[config.mk]
export PLATFORM = asap7
export DESIGN_NAME = serial_port_router
export DESIGN_NICKNAME = d
export VERILOG_FILES = /design/src/rtl/serial_port_router_pkg.sv /design/src/rtl/ssd_hex_decoder.sv /design/src/rtl/serial_port_router.sv
export SDC_FILE = /design/constraint.sdc
export NUM_CORES = 1
export LEC_CHECK = 0
export BUFFER_PORTS_ARGS = -buffer_cell BUFx4_ASAP7_75t_R
export CORE_ASPECT_RATIO = 0.8
export CORE_MARGIN = 1.5
export CORE_UTILIZATION = 35
export CORNER = BC
export DETAILED_ROUTE_END_ITERATION = 10
export GPL_TIMING_DRIVEN = 0
export PLACE_DENSITY = 0.68
export SKIP_CTS_REPAIR_TIMING = 1
export SLEW_MARGIN = 20
export SYNTH_ARGS = -nofsm -noshare
export SYNTH_HDL_FRONTEND = slang
export SYNTH_SLANG_ARGS = --single-unit
[constraint.sdc]
# times in ps, capacitances in fF
create_clock -name clk -period 230 [get_ports clk]
set_input_delay 23 -clock clk [delete_from_list [all_inputs] [get_ports clk]]
set_output_delay 23 -clock clk [all_outputs]
set_load 5 [all_outputs]
[src/rtl/serial_port_router_pkg.sv]
// Shared types and constants for the serial port router.
// Holds the FSM states, seven-segment codes and address-width helper.
package serial_port_router_pkg;

  typedef enum logic [2:0] {
    S_IDLE,
    S_ADDR,
    S_LEN,
    S_DATA,
    S_PAR,
    S_DONE
  } state_t;

  // Active-high segment codes, bit0 = segment a
  localparam logic [6:0] SSD_0 = 7'h3F;
  localparam logic [6:0] SSD_1 = 7'h06;
  localparam logic [6:0] SSD_2 = 7'h5B;
  localparam logic [6:0] SSD_3 = 7'h4F;
  localparam logic [6:0] SSD_4 = 7'h66;
  localparam logic [6:0] SSD_5 = 7'h6D;
  localparam logic [6:0] SSD_6 = 7'h7D;
  localparam logic [6:0] SSD_7 = 7'h07;
  localparam logic [6:0] SSD_8 = 7'h7F;
  localparam logic [6:0] SSD_9 = 7'h6F;
  localparam logic [6:0] SSD_A = 7'h77;
  localparam logic [6:0] SSD_B = 7'h7C;
  localparam logic [6:0] SSD_C = 7'h39;
  localparam logic [6:0] SSD_D = 7'h5E;
  localparam logic [6:0] SSD_E = 7'h79;
  localparam logic [6:0] SSD_F = 7'h71;

  function automatic int addr_width(input int n);
    return (n <= 2) ? 1 : $clog2(n);
  endfunction

endpackage

[src/rtl/ssd_hex_decoder.sv]
// Hex digit to seven-segment code lookup.
// Pure combinational table.
module ssd_hex_decoder
  import serial_port_router_pkg::*;
(
  input  logic [3:0] hex,
  output logic [6:0] seg
);

  always_comb begin
    seg = SSD_0;
    unique case (hex)
      4'h0: seg = SSD_0;
      4'h1: seg = SSD_1;
      4'h2: seg = SSD_2;
      4'h3: seg = SSD_3;
      4'h4: seg = SSD_4;
      4'h5: seg = SSD_5;
      4'h6: seg = SSD_6;
      4'h7: seg = SSD_7;
      4'h8: seg = SSD_8;
      4'h9: seg = SSD_9;
      4'hA: seg = SSD_A;
      4'hB: seg = SSD_B;
      4'hC: seg = SSD_C;
      4'hD: seg = SSD_D;
      4'hE: seg = SSD_E;
      4'hF: seg = SSD_F;
      default: seg = SSD_0;
    endcase
  end

endmodule

[src/rtl/serial_port_router.sv]
// Serial frame receiver that forwards data bits to one of
// NUM_PORTS outputs selected by the frame's address field.
module serial_port_router
  import serial_port_router_pkg::*;
#(
  parameter int NUM_PORTS = 4,
  parameter int LEN_W     = 4,
  parameter bit PARITY_EN = 1'b0
) (
  input  logic                 clk,
  input  logic                 rst,
  input  logic                 clkEn,
  input  logic                 SerIn,
  output logic                 SerOut,
  output logic                 SerOutValid,
  output logic [NUM_PORTS-1:0] PortSel,
  output logic                 Done,
  output logic                 FrameErr,
  output logic [6:0]           SSD_Out
);

  localparam int ADDR_W = addr_width(NUM_PORTS);
  localparam state_t TAIL = PARITY_EN ? S_PAR : S_DONE;

  state_t            state;
  state_t            state_nx;
  logic [ADDR_W-1:0] addr;
  logic [ADDR_W-1:0] addr_nx;
  logic [LEN_W-1:0]  len_sr;
  logic [LEN_W-1:0]  len_nx;
  logic [LEN_W-1:0]  cnt;
  logic [1:0]        bit_cnt;
  logic              par_acc;
  logic              err;
  logic              addr_last;
  logic              len_last;
  logic              cnt_last;
  logic              addr_ok;
  logic              addr_nx_ok;
  logic [3:0]        cnt_hex;

  assign addr_nx    = ADDR_W'({addr, SerIn});
  assign len_nx     = LEN_W'({len_sr, SerIn});
  assign addr_last  = (bit_cnt == 2'(ADDR_W - 1));
  assign len_last   = (bit_cnt == 2'(LEN_W - 1));
  assign cnt_last   = (cnt == LEN_W'(1));
  assign addr_ok    = (int'(addr) < NUM_PORTS);
  assign addr_nx_ok = (int'(addr_nx) < NUM_PORTS);

  always_ff @(posedge clk) begin
    if (!rst) state <= S_IDLE;
    else      state <= state_nx;
  end

  always_comb begin
    state_nx = state;
    unique case (state)
      S_IDLE: if (clkEn && !SerIn) state_nx = S_ADDR;
      S_ADDR: if (clkEn && addr_last) state_nx = S_LEN;
      S_LEN: begin
        if (clkEn && len_last)
          state_nx = (len_nx == '0) ? TAIL : S_DATA;
      end
      S_DATA: if (clkEn && cnt_last) state_nx = TAIL;
      S_PAR:  if (clkEn) state_nx = S_DONE;
      S_DONE: state_nx = S_IDLE;
      default: state_nx = S_IDLE;
    endcase
  end

  // DONE is left unconditionally, so it clears cnt even without clkEn
  always_ff @(posedge clk) begin
    if (!rst) begin
      addr    <= '0;
      len_sr  <= '0;
      cnt     <= '0;
      bit_cnt <= '0;
      par_acc <= 1'b0;
      err     <= 1'b0;
    end else if (state == S_DONE) begin
      cnt <= '0;
    end else if (clkEn) begin
      unique case (state)
        S_IDLE: begin
          if (!SerIn) begin
            err     <= 1'b0;
            bit_cnt <= '0;
            par_acc <= 1'b0;
          end
        end
        S_ADDR: begin
          addr    <= addr_nx;
          bit_cnt <= addr_last ? 2'd0 : bit_cnt + 2'd1;
          if (addr_last && !addr_nx_ok) err <= 1'b1;
        end
        S_LEN: begin
          len_sr  <= len_nx;
          bit_cnt <= bit_cnt + 2'd1;
          if (len_last) cnt <= len_nx;
        end
        S_DATA: begin
          cnt     <= cnt - LEN_W'(1);
          par_acc <= par_acc ^ SerIn;
        end
        S_PAR: begin
          if (par_acc ^ SerIn) err <= 1'b1;
        end
        default: ;
      endcase
    end
  end

  always_comb begin
    SerOut      = 1'b0;
    SerOutValid = 1'b0;
    PortSel     = '0;
    if (state == S_DATA && clkEn && addr_ok) begin
      SerOut      = SerIn;
      SerOutValid = 1'b1;
      PortSel     = NUM_PORTS'(1) << addr;
    end
  end

  assign Done     = (state == S_DONE);
  assign FrameErr = err;
  assign cnt_hex  = 4'(cnt);

  ssd_hex_decoder u_ssd (
    .hex (cnt_hex),
    .seg (SSD_Out)
  );

endmodule

==> results.md <==
* Outcome: finished, final reports clean
* CTS sink cnt at 23
* Max clock buf depth at 2
* GP Congestion at 0.533
* Post-DP HPWL at between 300 and 400 um
* Post-synth top area share at 30.1%
* Die width at 11.9 um
* Root buffer cell: BUFx2
* Total grt overflow at 0
* Synth Cell Area at between 20 and 25 um2
* Clock network latency to the later pin of the worst-skew pair at 36 ps
* NetSw at 85.7 uW
* Simple-gate area share of the yosys netlist at 30.9%
* Yosys reg bits at 23
* CP endpoint kind: flop
* Via density at 6.64
* LEAKAGE at 18.8 nW
* Final worst slack at 4.74 ps
* Xor and xnor area share after synthesis at 1.44%
* Period utilisation layout at 97.9%
* Final hold vios at 0
* Kind of critical path: reg -> reg
* RSZ-0062 raised after global routing: false
* Switching share of power at 29.5%
* Worst setup startpoint: state[0]
* Fill cells at around 320
* Biggest area consumer among synthesized cells: DFFHQNx1
* Chip Height at 10.1 um
* Worst slew margin at 87.5%
* Commonest cells post-synth: DFFHQNx1, INVx1, AND3x1
* Post-synthesis compound-gate area fraction at 23.9%
* Cells after Synth at about 180
* CP arrival at 264 ps
* Total track usage at around 4.3%
* Clock transition at path regs at 30 ps
* Crit path max fanout at 10
* # diodes at 0
* Min-delay src: rst
* Final Slew Violations at 0
* Largest family of logic cells by synthesized area: simple AND/OR/NAND/NOR gates
* Post-synth top flop: DFFHQNx1
* Worst Hold Path Cells at 2
* Logic gate share of total power at 20.8%
* CTS buffer count at 3
* Peak supply drop at 3020 uV
* Vias at 1707
* Num rows at 25
* Synth cell types at 32
* FMAX at roughly 4400 MHz
* Startpoint Class: flop
* H-tree levels at 1
* Nets@finish at 212
* Effective utilization at floorplan at 37.2%
* Final Util at a little over two fifths
* Area of the core at 59.8 um2
* Die area at 121 um2
* IO buf count at 16
* Sum Neg Setup Slack at 0 ps
* Syn nets at 186
* Antenna Nets Post-Route at 0
* Synth warn at 1
* Layout cell share with drive strength beyond 1 at 37.2%
* R2r worst-path depth at 9
* Hold Path End: FrameErr
* DRT Pass-1 Iters at 5
* FF+latch area at 6.71 um2
* Fin crit period at ~230 ps
* Largest net degree at the start of global routing at 13
* Worst EP required at 268 ps
* Mean Syn Cell Area at 0.122 um2
* Clock skew at 3.17 ps
* Register area share after synthesis at 30.1%
* Adder-Cell Fraction of Synth Area at 1.18%
* Pre-CTS setup slack at -8.20 ps
* CTS tree: built
* Area growth syn-to-layout at 17.3%
* R2R Path Start: state[0]
* Slew @ Worst Pin at around 40 ps
* Iter 0 DRT Violations at 40
* Worst hold path type: in -> reg
* Final setup viols at 0
* DRC Markers at 0
* IO Count at 19
* Vias in the first global route at 1445
* Multi-input gate area at 12.8 um2
* First-pass GRT wire length at 674 um
* Max-Cap Viols at 0
* Power Density at between 10000 and 15000 nW/um2
* Top-count cell post-synth: DFFHQNx1
* Hold slack at 15.0 ps
* Setup slack, reg-to-reg at 5 ps
* Sequential power share at 54.9%
* Async SR Flop Fraction at 0%
* Detailed Route WL at 424 um
* Synth area leaders: DFFHQNx1, OA211x2, AND3x1
* Int Power at approximately 200 uW
* Reg2reg end: u_ssd.seg[0]
* WL per Instance at 1.65 um
* Clk pwr share at 24.3%
power by group through the flow:
stage                     Clock (mW)  Combinational [mW]  Sequential, mW
after floorplan                    0              0.0523           0.165
after CTS                     0.0725              0.0598           0.160
final                         0.0706              0.0605           0.160
after global placement             0              0.0596           0.166
after detailed placement           0              0.0596           0.166
after global routing          0.0759              0.0630           0.160
flip-flops by register name, indices dropped and copies added, names as in the netlist:
register and flops:
addr 2, FrameErr 1, par_acc 1, state 3, bit_cnt 2, len_sr 3, cnt 4, u_ssd.seg 7
through the flow:
| step | instances | total power [mW] | cell area (um2) |
|---|---|---|---|
| 2_1_floorplan | 182 | 0.218 | 22.2 |
| 3_3_place_gp | 248 | 0.225 | 25.3 |
| 3_5_place_dp | 248 | 0.225 | 25.3 |
| 4_1_cts | 252 | 0.292 | 25.6 |
| 5_1_grt | 257 | 0.299 | 26.1 |
| 6_report | 257 | 0.291 | 26.1 |
how the worst max path moves through the flow:
stage                              end  slack, ps
final                     u_ssd.seg[0]          5
after global routing      u_ssd.seg[0]        0.1
after CTS                 u_ssd.seg[0]         -3
after detailed placement  u_ssd.seg[0]         -8
after global placement    u_ssd.seg[0]         -8
after floorplan           u_ssd.seg[0]          3
area by class of cell:
type / instances / area share [%]
inverter: 26 / 5.08
clock buffer: 4 / 1.12
buffer: 15 / 5.53
sequential: 23 / 25.7
timing repair buffer: 21 / 7.93
multi-input combinational: 118 / 49.1
tap: 50 / 5.59
layout by cell type, fill, tap and decap left out, types with 3 or more instances in the layout:
master / count
BUFx3: 11
AND3x1: 14
INVx2: 3
BUFx4: 16
OA211x2: 11
BUFx2: 11
OA21x2: 6
AND4x1: 7
DFFHQNx1: 23
AND2x2: 4
OR3x1: 4
NAND2x1: 13
AO31x2: 3
INVx1: 20
OR4x1: 11
OAI21x1: 4
AO21x1: 10
OR5x1: 5
NOR2x1: 7
metal layers:
layer	track usage, %	routed length, um
M3	7.32	196
M4	1.59	31
M6	0	0
M2	11.1	187
M7	0	0
M5	0.949	9
kinds of logic (layout without fill, tap and decap cells):
kind of cell | count (synthesis) | count (layout)
xor gates and xnor gates | 2 | 2
and+or+nand+nor | 71 | 71
AOI/OAI and AO/OA | 43 | 43
adders and majority gates | 2 | 2
buffers and inverters | 41 | 66
DFF | 23 | 23
critical path: stages, from the launching register on:
cell	delay [ps]
DFFHQNx1	38
BUFx3	20
INVx2	9
BUFx3	21
AND5x1	32
AOI211x1	13
NAND2x2	19
INVx2	17
OR4x1	28
OA211x2	25
Power figures use the tool's default switching activity.
